## config.mk

```make
export PLATFORM = ihp-sg13g2
export DESIGN_NAME = instr_encoder
export DESIGN_NICKNAME = d
export VERILOG_FILES = /design/src/rtl/instr_encoder_pkg.sv /design/src/rtl/instr_encoder_sync_fifo.sv /design/src/rtl/instr_encoder.sv
export SDC_FILE = /design/constraint.sdc
export NUM_CORES = 1
export LEC_CHECK = 0
export ABC_AREA = 1
export BUFFER_PORTS_ARGS = -buffer_cell sg13g2_buf_2
export CAP_MARGIN = 5
export CORE_AREA = 22 22 230 150
export CTS_BUF_LIST = sg13g2_buf_16
export DETAILED_ROUTE_END_ITERATION = 8
export DIE_AREA = 0 0 252 172
export PLACE_DENSITY = 0.59
export SYNTH_ARGS = -nofsm -noshare
export SYNTH_HDL_FRONTEND = slang
export SYNTH_SLANG_ARGS = --single-unit
```

## constraint.sdc

```tcl
create_clock -name clk -period 3.3 [get_ports clk]
set_clock_uncertainty 0.05 [all_clocks]
set_input_delay 0.495 -clock clk [delete_from_list [all_inputs] [get_ports clk]]
set_output_delay 0.495 -clock clk [all_outputs]
set_load 0.005 [all_outputs]
```

## src/rtl/instr_encoder_pkg.sv

```systemverilog
// Shared MIPS R-type encoding constants and the request-to-word encoder.
package instr_encoder_pkg;

    // R-type opcode and funct values, shared with the funct decoder.
    localparam logic [5:0] R_OP       = 6'b000000;
    localparam logic [5:0] FUNCT_ADDU = 6'b100001;
    localparam logic [5:0] FUNCT_SUBU = 6'b100011;
    localparam logic [5:0] FUNCT_JR   = 6'b001000;

    // Instruction memory is byte addressed; one word per step.
    localparam logic [31:0] WORD_STEP = 32'd4;

    // Symbolic request operation codes.
    typedef enum logic [1:0] {
        OP_ADDU    = 2'd0,
        OP_SUBU    = 2'd1,
        OP_JR      = 2'd2,
        OP_ILLEGAL = 2'd3
    } req_op_e;

    // Build the final 32-bit word; jr drops rt/rd entirely.
    function automatic logic [31:0] encode_instr(
        input req_op_e    op,
        input logic [4:0] rs,
        input logic [4:0] rt,
        input logic [4:0] rd
    );
        logic [31:0] word;
        word = '0;
        case (op)
            OP_ADDU: word = {R_OP, rs, rt, rd, 5'b00000, FUNCT_ADDU};
            OP_SUBU: word = {R_OP, rs, rt, rd, 5'b00000, FUNCT_SUBU};
            OP_JR:   word = {R_OP, rs, 15'b0, FUNCT_JR};
            default: word = '0;
        endcase
        return word;
    endfunction

endpackage

```

## src/rtl/instr_encoder_sync_fifo.sv

```systemverilog
// Synchronous FIFO with occupancy-based full/empty and free-running pointers.
module sync_fifo #(
    parameter int WIDTH = 32,
    parameter int DEPTH = 4
) (
    input  logic                     clk,
    input  logic                     reset,
    input  logic                     clear,
    input  logic                     push,
    input  logic                     pop,
    input  logic [WIDTH-1:0]         wdata,
    output logic [WIDTH-1:0]         rdata,
    output logic                     full,
    output logic                     empty,
    output logic [$clog2(DEPTH):0]   fill
);

    localparam int AW = $clog2(DEPTH);

    logic [WIDTH-1:0] mem [DEPTH];
    logic [AW-1:0]    wr_ptr_q, wr_ptr_d;
    logic [AW-1:0]    rd_ptr_q, rd_ptr_d;
    logic [AW:0]      fill_q, fill_d;
    logic             push_ok;
    logic             pop_ok;

    assign full  = (fill_q == (AW+1)'(DEPTH));
    assign empty = (fill_q == '0);
    assign fill  = fill_q;
    assign rdata = mem[rd_ptr_q];

    // Next-state for pointers and occupancy; clear wins over push and pop.
    always_comb begin
        // NOTE: every variable gets a default first so no path can infer a latch.
        push_ok  = push && !full;
        pop_ok   = pop && !empty;
        wr_ptr_d = wr_ptr_q;
        rd_ptr_d = rd_ptr_q;
        fill_d   = fill_q;
        if (clear) begin
            wr_ptr_d = '0;
            rd_ptr_d = '0;
            fill_d   = '0;
        end else begin
            if (push_ok) wr_ptr_d = wr_ptr_q + AW'(1);
            if (pop_ok)  rd_ptr_d = rd_ptr_q + AW'(1);
            case ({push_ok, pop_ok})
                2'b10:   fill_d = fill_q + (AW+1)'(1);
                2'b01:   fill_d = fill_q - (AW+1)'(1);
                default: fill_d = fill_q;
            endcase
        end
    end

    // Pointer and occupancy state.
    always_ff @(posedge clk or negedge reset) begin
        // NOTE: sequential state uses non-blocking assignments only.
        if (!reset) begin
            wr_ptr_q <= '0;
            rd_ptr_q <= '0;
            fill_q   <= '0;
        end else begin
            wr_ptr_q <= wr_ptr_d;
            rd_ptr_q <= rd_ptr_d;
            fill_q   <= fill_d;
        end
    end

    // Storage write at the tail.
    always_ff @(posedge clk) begin
        // NOTE: storage is not reset; fill gates every read so stale data is never visible.
        if (push_ok && !clear) mem[wr_ptr_q] <= wdata;
    end

endmodule

```

## src/rtl/instr_encoder.sv

```systemverilog
// Encodes addu/subu/jr requests into R-type words and streams them to IM.
module instr_encoder
    import instr_encoder_pkg::*;
#(
    parameter int          DEPTH     = 4,
    parameter logic [31:0] BASE_ADDR = 32'h0000_3000
) (
    input  logic                        clk,
    input  logic                        reset,
    input  logic                        clear,
    input  logic                        req_valid,
    output logic                        req_ready,
    input  logic [1:0]                  req_op,
    input  logic [4:0]                  req_rs,
    input  logic [4:0]                  req_rt,
    input  logic [4:0]                  req_rd,
    output logic                        im_valid,
    input  logic                        im_ready,
    output logic [31:0]                 im_addr,
    output logic [31:0]                 im_data,
    output logic [$clog2(DEPTH):0]      fill,
    output logic [7:0]                  err_cnt
);

    logic        fifo_full;
    logic        fifo_empty;
    logic        fifo_push;
    logic        fifo_pop;
    logic        req_accept;
    logic        op_illegal;
    logic [31:0] enc_word;
    logic [31:0] addr_q, addr_d;
    logic [7:0]  err_cnt_q, err_cnt_d;

    // Handshakes and encoding; req_ready never looks at im_ready.
    always_comb begin
        req_ready  = !fifo_full && !clear;
        req_accept = req_valid && req_ready;
        op_illegal = (req_op_e'(req_op) == OP_ILLEGAL);
        fifo_push  = req_accept && !op_illegal;
        fifo_pop   = !fifo_empty && im_ready && !clear;
        enc_word   = encode_instr(req_op_e'(req_op), req_rs, req_rt, req_rd);
    end

    // Address counter and saturating illegal-request counter next state.
    always_comb begin
        addr_d    = addr_q;
        err_cnt_d = err_cnt_q;
        if (clear) begin
            addr_d    = BASE_ADDR;
            err_cnt_d = '0;
        end else begin
            if (fifo_pop) addr_d = addr_q + WORD_STEP;
            if (req_accept && op_illegal && (err_cnt_q != 8'hFF))
                err_cnt_d = err_cnt_q + 8'd1;
        end
    end

    // Counter state.
    always_ff @(posedge clk or negedge reset) begin
        if (!reset) begin
            addr_q    <= BASE_ADDR;
            err_cnt_q <= '0;
        end else begin
            addr_q    <= addr_d;
            err_cnt_q <= err_cnt_d;
        end
    end

    sync_fifo #(
        .WIDTH (32),
        .DEPTH (DEPTH)
    ) u_fifo (
        .clk   (clk),
        .reset (reset),
        .clear (clear),
        .push  (fifo_push),
        .pop   (fifo_pop),
        .wdata (enc_word),
        .rdata (im_data),
        .full  (fifo_full),
        .empty (fifo_empty),
        .fill  (fill)
    );

    assign im_valid = !fifo_empty;
    assign im_addr  = addr_q;
    assign err_cnt  = err_cnt_q;

endmodule

```

==> results.md, run 1 <==
* Status: complete, but fails checks
* Violated checks: max-fanout violations
* WHS at 250 ps
* Max-fanout violation count at 1
* Ys flop type: dfrbpq_1
* Mean routed wirelength per cell at 26.7 µm
* H-tree depth at 5
* DR pass1 iterations at 4
* Placer Congestion at 0.500
* Final WL at 21700 µm
* R2R setup slack at ~1100 ps
* CTS clk-pin slew, worst paths at 20 ps
* Register area share after synthesis at 56.0%
* Residual DRC at 0
* Area share of the leading cell type in the synthesized netlist at 56.0%
* Initial core utilization at 39.5%
* Largest net degree at the start of global routing at 17
* Max Buffers Root-to-Sink at 3
* Root Buffer Master: buf_16
* Via count of the first global-routing pass at 4912
* Setup bufs post-CTS at 0
* Most common cell after layout, fill and taps aside: dfrbpq_1
* GRT Overall Usage at 6.80%
* Final period utilization at roughly 66%
* # nets final at approximately 830
* CTS Buf Count at 49
* Critical path fanouts, max at 5
* Commonest cells after routing, fill and taps aside: 117 x dfrbpq_1, 83 x buf_2, 74 x nand2_1
* Total grt overflow at 0
* Measured slew at the worst slew-check pin at 526 ps
* Buffer and inverter count on the worst path at 0
* Static leakage at 0.852 µW
* Critical-path cell list: nand2_2, nor3_2, nand4_1, nor3_2, nand4_1, nor3_2, nand4_1, nor3_2, nand3_1, nand2b_2, nor2b_2
* Area of the core at roughly 26000 µm²
* Die area at between 40000 and 50000 µm²
* Yosys warns at 1
* Synth Instances at approximately 590
* Unrepaired setup endpoints after global routing: false
* Peak supply drop at 4.43 mV
* Die W at ~250 µm
* Synthesized cell area at a little over 10000 µm²
* Chip height at 172 µm
* CP required at 3410 ps
* Setup TNS at 0 ps
* Critical R2R Launch: im_addr[2]
* Startpoint types: register
* Fmax at 462 MHz
* Avg Cell Area, Syn at 17.4 µm²
* Num ports at 99
* Setup crit end kind: register
* First-pass GRT wire length at 34000 µm
* Max incr delay on CP at 280 ps
* Hold-fix buffers at CTS at 0
* Tap Count at 0
* Clk sinks at 117
* Worst setup path category: reg -> reg
* # rows at 33
* Final ANT Viol Nets at 0
* Max transition margin at approximately four fifths
* Vias at 4536
* Share of layout cells above drive strength 1 at ~18%
* CP max-delay cell: nand4_1
* N_diodes at 0
* Yosys cell types at 25
* Max Slew Vio Count at 0
* Resize count post-CTS at 0
* Max-cap viol count at 0
* Crit path DAT at 2270 ps
* Area added between synthesis and finish at 35.4%
* HP Class: reg -> reg
* FILL cells at 1451
* #FFs+latches synth at 117
* HPWL Detailed at approximately 16000 µm
* CP delay by family, top: simple AND/OR/NAND/NOR gates
* FF-to-FF End: im_addr[31]
* Via/cell ratio at around 5.6
* Synth area leaders: dfrbpq_1 56%, mux2_1 11%, a21oi_1 5.7%
* Worst path depth at 11
* Antenna violations before repair at 0
* Worst-skew pair later-pin latency at 290 ps
* Crit path launch: im_addr[2]
* R2R depth at 11
* Final min period at 2160 ps
* Most used cell along the critical path: nor3_2
* CTS tree: done
* Final hold violations at 0
* I/O Buffers at 83
* Pwr dens at 418 nW/µm²
* Final setup violation count at 0
* End of the critical path: im_addr[31]
* Number of DRC markers in iteration 0 at 194
* Post-synthesis cell type with the largest combined area: dfrbpq_1
-- sequential cells by signal, indices dropped and copies added (netlist names) --
register         cells
u_fifo.mem          72
im_addr             30
err_cnt              8
u_fifo.fill          3
u_fifo.rd_ptr_q      2
u_fifo.wr_ptr_q      2
-- worst min path at each step --
stage / from / endpoint / slack, ps / cells after the start
after global placement: err_cnt[7] / err_cnt[7] / 240 / 2
after floorplan: err_cnt[7] / err_cnt[7] / 230 / 2
after global routing: u_fifo.mem[1][5] / u_fifo.mem[1][5] / 260 / 2
after detailed placement: err_cnt[7] / err_cnt[7] / 240 / 2
after CTS: err_cnt[7] / err_cnt[7] / 250 / 2
final: err_cnt[7] / err_cnt[7] / 250 / 2
-- area by class of cell --
class                      instances  area [µm²]  share of cell area (%)
inverter                          51         278                    2.00
tie                               87         631                    4.56
multi-input combinational        375        3890                    28.1
clock buffer                      49        2220                    16.0
sequential                       117        5730                    41.4
timing repair buffer             123        1040                    7.53
clock inverter                    11        59.9                   0.432
-- worst min-delay path, cell delays in order, from the launching register on --
cell and delay [ps]:
dfrbpq_1 190, a21oi_1 50, nor2_1 30
-- per-layer routing --
metal | vias to the layer above | routed length, µm | GRT usage, %
Metal5 | - | 7 | 0
Metal2 | 2051 | 11600 | 16.7
Metal3 | 72 | 9920 | 11.2
Metal4 | 2 | 210 | 0
Metal1 | 2411 | - | -
-- synth_stat cells (6+ instances only) --
master	n
nor3_2	6
nand3_1	19
nor2b_1	20
buf_1	44
mux2_1	64
a22oi_1	19
a21oi_1	64
nand2_1	74
dfrbpq_1	117
inv_1	51
nor2_1	44
o21ai_1	29
nor3_1	16
-- power breakdown --
part | switching (µW) | internal, µW
sequential | 93.6 | 2260
clock | 696 | 2160
combinational | 321 | 271
total | 1110 | 4690
-- logic make-up (layout without fill, tap and decap cells) --
family                 count (synthesis)  count (layout)  share of synthesized area, %
AND/OR/NAND/NOR                      198             198                          16.3
flip-flops                           117             117                          56.0
AO/OA/AOI/OAI                        113             113                          10.4
buffers and inverters                 95             234                          5.83
multiplexers                          64              64                          11.3
other                                  2              87                         0.142
-- stage by stage --
step | utilization [%] | area, µm² | cells | power [µW] | setup slack (ps)
after global placement | 44.6 | 11600 | 753 | 2950 | 1200
after global routing | 53.5 | 13900 | 813 | 5990 | 854
after detailed placement | 44.6 | 11600 | 753 | 2960 | 1150
after CTS | 53.5 | 13900 | 813 | 5830 | 1140
final | 53.5 | 13900 | 813 | 5800 | 1140
after floorplan | - | 10900 | 674 | 2700 | 1620
No activity file was read; power rests on OpenSTA's default activity.
==> run 2, diff against run 1 <==
- clock period: 3.3 -> 2.1 ns (I/O delays scaled with it)
==> results.md, run 2 (synthesis gave the netlist of run 1 again) <==
* Combinational share of power at 10.4% (was 10.2%)
* # rows at 33 (unchanged)
* Final worst slack at 161 ps (was 1140 ps)
* Clk sinks at 117 (unchanged)
* Switching Share at 19.3% (was 19.1%)
* Crit path launch: im_addr[2] (unchanged)
* Clock power frac at 49.1% (was 49.2%)
* Worst setup path category: reg -> reg (unchanged)
* Crit path DAT at 2050 ps (was 2270 ps)
* Share of layout cells above drive strength 1 at 18.3% (was 18.0%)
* Cell count after placement at 761 (was 753)
* Critical-path cell list: nand2_2, nor3_2, nand4_1, nor3_2, nand4_1, nor3_2, nand4_1, nor3_2, nand3_1, nand2b_2, nor2b_2 (unchanged)
* Critical R2R Launch: im_addr[2] (unchanged)
* CTS tree: done (unchanged)
* Pwr dens at 656 nW/µm² (was 418 nW/µm²)
* CTS Buf Count at 49 (unchanged)
* Max-cap viol count at 0 (unchanged)
* Total grt overflow at 0 (unchanged)
* Max incr delay on CP at 240 ps (was 280 ps)
* Final Util at 53.7% (was 53.5%)
* Final setup violation count at 0 (unchanged)
* Unrepaired setup endpoints after global routing: true (was false)
* End of the critical path: im_addr[31] (unchanged)
* Final period utilization at 92.3% (was 65.6%)
* CP required at 2220 ps (was 3410 ps)
* Max reg flops at 72 (unchanged)
* DR pass1 iterations at 4 (unchanged)
* Setup bufs post-CTS at 0 (unchanged)
* First-pass GRT wire length at 34800 µm (was 34000 µm)
* Worst-skew pair later-pin latency at 280 ps (was 290 ps)
* Antenna violations before repair at 0 (unchanged)
* H-tree depth at 5 (unchanged)
* Area added between synthesis and finish at 36.1% (was 35.4%)
* Final min period at 1940 ps (was 2160 ps)
* Placer Congestion at 0.500 (about the same)
* Fmax at 516 MHz (was 462 MHz)
* Startpoint types: register (unchanged)
* Num ports at 99 (unchanged)
* Max transition margin at 89.0% (was 79.0%)
* Die W at 252 µm (unchanged)
* Most common cell after layout, fill and taps aside: dfrbpq_1 (unchanged)
* Max-fanout violation count at 1 (unchanged)
* Pre-CTS setup slack at 214 ps (was 1150 ps)
* FF-to-FF End: im_addr[31] (unchanged)
* Final hold violations at 0 (unchanged)
* Root Buffer Master: buf_16 (unchanged)
* Area of the core at 25900 µm² (unchanged)
* # nets final at 834 (was 826)
* Buffer and inverter count on the worst path at 0 (unchanged)
* FILL cells at 1405 (was 1451)
* Worst path depth at 11 (unchanged)
* Top reg by flops: u_fifo.mem (unchanged)
* Sw power at 1760 µW (was 1110 µW)
* Residual DRC at 0 (unchanged)
* Number of DRC markers in iteration 0 at 180 (was 194)
* Vias at 4636 (was 4536)
* N_diodes at 0 (unchanged)
* Die area at 43300 µm² (unchanged)
* Tap Count at 0 (unchanged)
* CP max-delay cell: nand4_1 (unchanged)
* Most used cell along the critical path: nor3_2 (unchanged)
* Via count of the first global-routing pass at 5019 (was 4912)
* Commonest cells after routing, fill and taps aside: 117 x dfrbpq_1, 86 x buf_2, 73 x nand2_1 (was 117 x dfrbpq_1, 83 x buf_2, 74 x nand2_1)
* Flop pwr share at 40.5% (was 40.6%)
* Peak supply drop at 8.31 mV (was 4.43 mV)
* HPWL Detailed at 16800 µm (was 16300 µm)
* Measured slew at the worst slew-check pin at 277 ps (was 526 ps)
* Max Slew Vio Count at 0 (unchanged)
* Initial core utilization at 39.5% (unchanged)
* GRT Overall Usage at 6.99% (was 6.80%)
* Internal power at 7370 µW (was 4690 µW)
* R2R depth at 11 (unchanged)
* R2R setup slack at 160 ps (was 1140 ps)
* HP Class: in -> async (was reg -> reg)
* Via/cell ratio at 5.65 (was 5.58)
* Final WL at 22300 µm (was 21700 µm)
* I/O Buffers at 83 (unchanged)
* Hold-fix buffers at CTS at 0 (unchanged)
* Reg area at 5730 µm² (unchanged)
* Setup crit end kind: register (unchanged)
* Area used by multi-input combinational logic at 3900 µm² (was 3890 µm²)
* Status: complete, but fails checks (unchanged)
* Cell Count, Final, Fillers Out at 821 (was 813)
* Critical path fanouts, max at 5 (unchanged)
* WHS at 236 ps (was 250 ps)
* Max Buffers Root-to-Sink at 3 (unchanged)
* Violated checks: max-fanout violations (unchanged)
* Static leakage at 0.860 µW (was 0.852 µW)
* Mean routed wirelength per cell at 27.1 µm (was 26.7 µm)
* CP delay by family, top: simple AND/OR/NAND/NOR gates (unchanged)
* Final ANT Viol Nets at 0 (unchanged)
* Largest net degree at the start of global routing at 17 (unchanged)
* CTS clk-pin slew, worst paths at 20 ps (about the same)
* Chip height at 172 µm (unchanged)
* Power Total at 9130 µW (was 5800 µW)
run 2: cell count changes in the layout (fill, tap and decap cells not counted), sizes merged:
| cell | delta |
|---|---|
| buf | +8 |
run 2: layer usage:
layer / wire, µm / global-route usage (%)
Metal2: 11700 / 17.3
Metal3: 10100 / 11.4
Metal4: 428 / 0
Metal5: 0 / 0
run 2: power by group through the flow:
stage / Sequential [µW] / Clock [µW] / Combinational (µW)
floorplan: 3660 / 0 / 573
global placement: 3700 / 0 / 939
detailed placement: 3720 / 0 / 950
CTS: 3700 / 4510 / 963
global route: 3730 / 4630 / 1070
finish: 3700 / 4480 / 946
run 2: how the worst min path moves through the flow:
stage	start	end	slack, ps	cells past startpoint
3_5_place_dp	u_fifo.mem[3][3]	u_fifo.mem[3][3]	250	2
3_3_place_gp	err_cnt[7]	err_cnt[7]	240	2
4_1_cts	reset	u_fifo.fill[1]	220	1
2_1_floorplan	err_cnt[7]	err_cnt[7]	230	2
5_1_grt	reset	u_fifo.fill[1]	210	1
6_report	reset	u_fifo.fill[1]	240	1
run 2: layout make-up:
type                            count  area share, %
Sequential cell                   117           41.2
Multi-Input combinational cell    375           28.0
Tie cell                           87           4.53
Timing Repair Buffer              131           7.95
Clock buffer                       49           16.0
Clock inverter                     11          0.430
Inverter                           51           1.99
run 2: worst register-to-register path: cells and delay by family (launching register included):
| family | cells | stage delay, ps |
|---|---|---|
| and+or+nand+nor | 11 | 1550 |
| DFF | 1 | 210 |
run 2: repair_timing:
item                                    in CTS  in global routing
resized for setup                            0                  1
hold endpoints to repair                     0                  0
endpoints found under the setup margin       0                  1
run 2: stage by stage:
step	instance area, µm²	setup TNS, ps
2_1_floorplan	10900	0
3_3_place_gp	11600	0
3_5_place_dp	11600	0
4_1_cts	13900	0
5_1_grt	13900	-6.08
6_report	13900	0
==> run 3, diff against run 2 <==
- ABC_AREA: 1 -> unset
- CORE_AREA: 22 22 230 150 -> 22 22 229 150
- DIE_AREA: 0 0 252 172 -> 0 0 251 172
- PLACE_DENSITY: 0.59 -> 0.58
- SKIP_LAST_GASP: unset -> 1
- TNS_END_PERCENT: unset -> 30
==> results.md, run 3 <==
* Status: complete, but fails checks (unchanged)
* Violated checks: max-fanout violations (unchanged)
* Max layer used: Metal4 (unchanged)
* FF-to-FF End: im_addr[28] (was im_addr[31])
* Measured slew at the worst slew-check pin at 380 ps (was 277 ps)
* Critical path fanouts, max at 8 (was 5)
* Die area at 43200 µm² (was 43300 µm²)
* Avg Cell Area, Syn at 18.9 µm² (was 17.4 µm²)
* Num ports at 99 (unchanged)
* Crit path DAT at 1340 ps (was 2050 ps)
* CTS tree: done (unchanged)
* Final period utilization at 81.0% (was 92.3%)
* Most frequent cell after synthesis: dfrbpq_1 (unchanged)
* Synthesized cell area at 10100 µm² (was 10200 µm²)
* First-pass GRT wire length at 32000 µm (was 34800 µm)
* HPWL Detailed at 15800 µm (was 16800 µm)
* Final ANT Viol Nets at 0 (unchanged)
* Max Buffers Root-to-Sink at 3 (unchanged)
* Post-synth top cells: 117 x dfrbpq_1, 100 x nand2_1, 73 x o21ai_1 (was 117 x dfrbpq_1, 74 x nand2_1, 64 x a21oi_1, 64 x mux2_1, 51 x inv_1)
* Synth area leaders: dfrbpq_1 57%, nand2_1 7.2%, mux4_1 6.8% (was dfrbpq_1 56%, mux2_1 11%, a21oi_1 5.7%)
* Number of DRC markers in iteration 0 at 177 (was 180)
* Residual DRC at 0 (unchanged)
* Worst-skew pair later-pin latency at 290 ps (was 280 ps)
* Wire length on Metal2 at 12000 µm (was 11700 µm)
* Setup TNS at 0 ps (unchanged)
* Post-route cell area at 13700 µm² (was 13900 µm²)
* Clk sinks at 117 (unchanged)
* N_diodes at 0 (unchanged)
* Yosys warns at 1 (unchanged)
* Max transition margin at 84.8% (was 89.0%)
* Metal3 WL post-DR at 8760 µm (was 10100 µm)
* Synth Instances at 536 (was 589)
* Pwr dens at 604 nW/µm² (was 656 nW/µm²)
* Total grt overflow at 0 (unchanged)
* Area of the core at 25800 µm² (was 25900 µm²)
* Unrepaired setup endpoints after global routing: false (was true)
* Commonest cells after routing, fill and taps aside: 117 x dfrbpq_1, 100 x nand2_1, 90 x buf_2 (was 117 x dfrbpq_1, 86 x buf_2, 73 x nand2_1)
* Final WL at 20900 µm (was 22300 µm)
* Metal4 wire length at 140 µm (was 428 µm)
* Static leakage at 0.862 µW (was 0.860 µW)
* Ys flop type: dfrbpq_1 (unchanged)
* Worst path depth at 3 (was 11)
* Resize count post-CTS at 0 (unchanged)
* Chip height at 172 µm (unchanged)
* Initial core utilization at 39.2% (was 39.5%)
* CP required at 1740 ps (was 2220 ps)
* Max reg flops at 72 (unchanged)
* Final setup violation count at 0 (unchanged)
* Register area share after synthesis at 56.7% (was 56.0%)
* Via count of the first global-routing pass at 4478 (was 5019)
* Fmax at 588 MHz (was 516 MHz)
* CTS Buf Count at 49 (unchanged)
* Max-cap viol count at 0 (unchanged)
* CP delay by family, top: buffers and inverters (was simple AND/OR/NAND/NOR gates)
* Root Buffer Master: buf_16 (unchanged)
* Via/cell ratio at 5.57 (was 5.65)
* HP Class: in -> async (unchanged)
* Critical R2R Launch: im_addr[6] (was im_addr[2])
* Die W at 251 µm (was 252 µm)
* CP max-delay cell: dfrbpq_1 (was nand4_1)
* # nets final at 773 (was 834)
* Placer Congestion at 0.478 (was 0.500)
* I/O Buffers at 83 (unchanged)
* Cell Area, Placed at 11400 µm² (was 11600 µm²)
* Buffer and inverter count on the worst path at 2 (was 0)
* Setup bufs post-CTS at 0 (unchanged)
* Post-synthesis cell type with the largest combined area: dfrbpq_1 (unchanged)
* R2R setup slack at 480 ps (was 160 ps)
* Hold-fix buffers at CTS at 0 (unchanged)
* Largest net degree at the start of global routing at 17 (unchanged)
* Most common cell after layout, fill and taps aside: dfrbpq_1 (unchanged)
* Most used cell along the critical path: buf_2 (was nor3_2)
* Mean routed wirelength per cell at 27.5 µm (was 27.1 µm)
* Yosys cell types at 30 (was 25)
* Max-fanout violation count at 1 (unchanged)
* Antenna violations before repair at 0 (unchanged)
* Tap Count at 0 (unchanged)
* Final min period at 1700 ps (was 1940 ps)
* Max incr delay on CP at 340 ps (was 240 ps)
* GRT Overall Usage at 6.57% (was 6.99%)
* Critical-path cell list: buf_2, mux4_1, buf_2 (was nand2_2, nor3_2, nand4_1, nor3_2, nand4_1, nor3_2, nand4_1, nor3_2, nand3_1, nand2b_2, nor2b_2)
* Area added between synthesis and finish at 35.7% (was 36.1%)
* R2R depth at 5 (was 11)
* Setup crit end kind: output pin (was register)
* #FFs+latches synth at 117 (unchanged)
* # rows at 33 (unchanged)
* Final hold violations at 0 (unchanged)
* Peak supply drop at 9.68 mV (was 8.31 mV)
* Share of layout cells above drive strength 1 at 19.2% (was 18.3%)
* CTS clk-pin slew, worst paths at 20 ps (about the same)
* Worst setup path category: reg -> out (was reg -> reg)
* Vias at 4231 (was 4636)
* Area share of the leading cell type in the synthesized netlist at 56.7% (was 56.0%)
* Max Slew Vio Count at 0 (unchanged)
* H-tree depth at 5 (unchanged)
* Top reg by flops: u_fifo.mem (unchanged)
* Startpoint types: register (unchanged)
* DR pass1 iterations at 4 (unchanged)
[run 3: cell types whose count changed in the layout (fill, tap and decap cells not counted), sizes merged, moves of 6 or more]
cell,previous run,this run
a21oi,64,8
nor3,22,10
a22oi,19,0
o21ai,29,73
xor2,0,19
nor2b,22,6
nor4,0,7
xnor2,0,14
inv,62,19
mux4,0,18
nand4,5,12
nand2,77,100
mux2,64,8
nand3,19,13
[run 3: cell type report]
cell class,count,area (µm²)
Fill cell,1401,12100
Sequential cell,117,5730
Multi-Input combinational cell,356,3890
Clock buffer,49,2220
Timing Repair Buffer,132,1130
Tie cell,87,631
Clock inverter,11,59.9
Inverter,8,43.5
[run 3: cells by family (layout without fill, tap and decap cells)]
| family | after synthesis | in the layout | share of synthesized area (%) |
|---|---|---|---|
| buffers and inverters | 61 | 200 | 4.61 |
| flip-flops | 117 | 117 | 56.7 |
| XOR/XNOR | 33 | 33 | 4.74 |
| AO/OA/AOI/OAI | 85 | 85 | 7.79 |
| AND/OR/NAND/NOR | 212 | 212 | 17.8 |
| multiplexers | 26 | 26 | 8.22 |
| other | 2 | 87 | 0.144 |
[run 3: layer usage]
layer	track usage [%]	vias to the layer above
Metal1	-	2287
Metal2	17.0	1904
Metal3	10.1	40
Metal4	0	0
Metal5	0	-
[run 3: worst max path at each step]
stage / startpoint / endpoint
2_1_floorplan: im_ready / im_addr[31]
3_3_place_gp: clear / u_fifo.mem[3][15]
3_5_place_dp: clear / u_fifo.mem[3][23]
4_1_cts: u_fifo.rd_ptr_q[0] / im_data[1]
5_1_grt: u_fifo.fill[0] / u_fifo.mem[3][23]
6_report: u_fifo.rd_ptr_q[0] / im_data[1]
[run 3: power breakdown]
group | internal (µW) | switching, µW
registers | 3300 | 79.7
clock network | 3390 | 1080
logic | 224 | 216
total | 6910 | 1380
[run 3: per-stage QoR]
stage / setup WS [ps] / std cells / total power (µW) / hold slack (ps) / utilization [%]
2_1_floorplan: 770 / 621 / 3660 / 212 / -
3_3_place_gp: 385 / 700 / 3820 / 222 / 44.3
3_5_place_dp: 308 / 700 / 3840 / 225 / 44.3
4_1_cts: 384 / 760 / 8330 / 186 / 53.1
5_1_grt: 295 / 760 / 8520 / 187 / 53.1
6_report: 399 / 760 / 8290 / 217 / 53.1
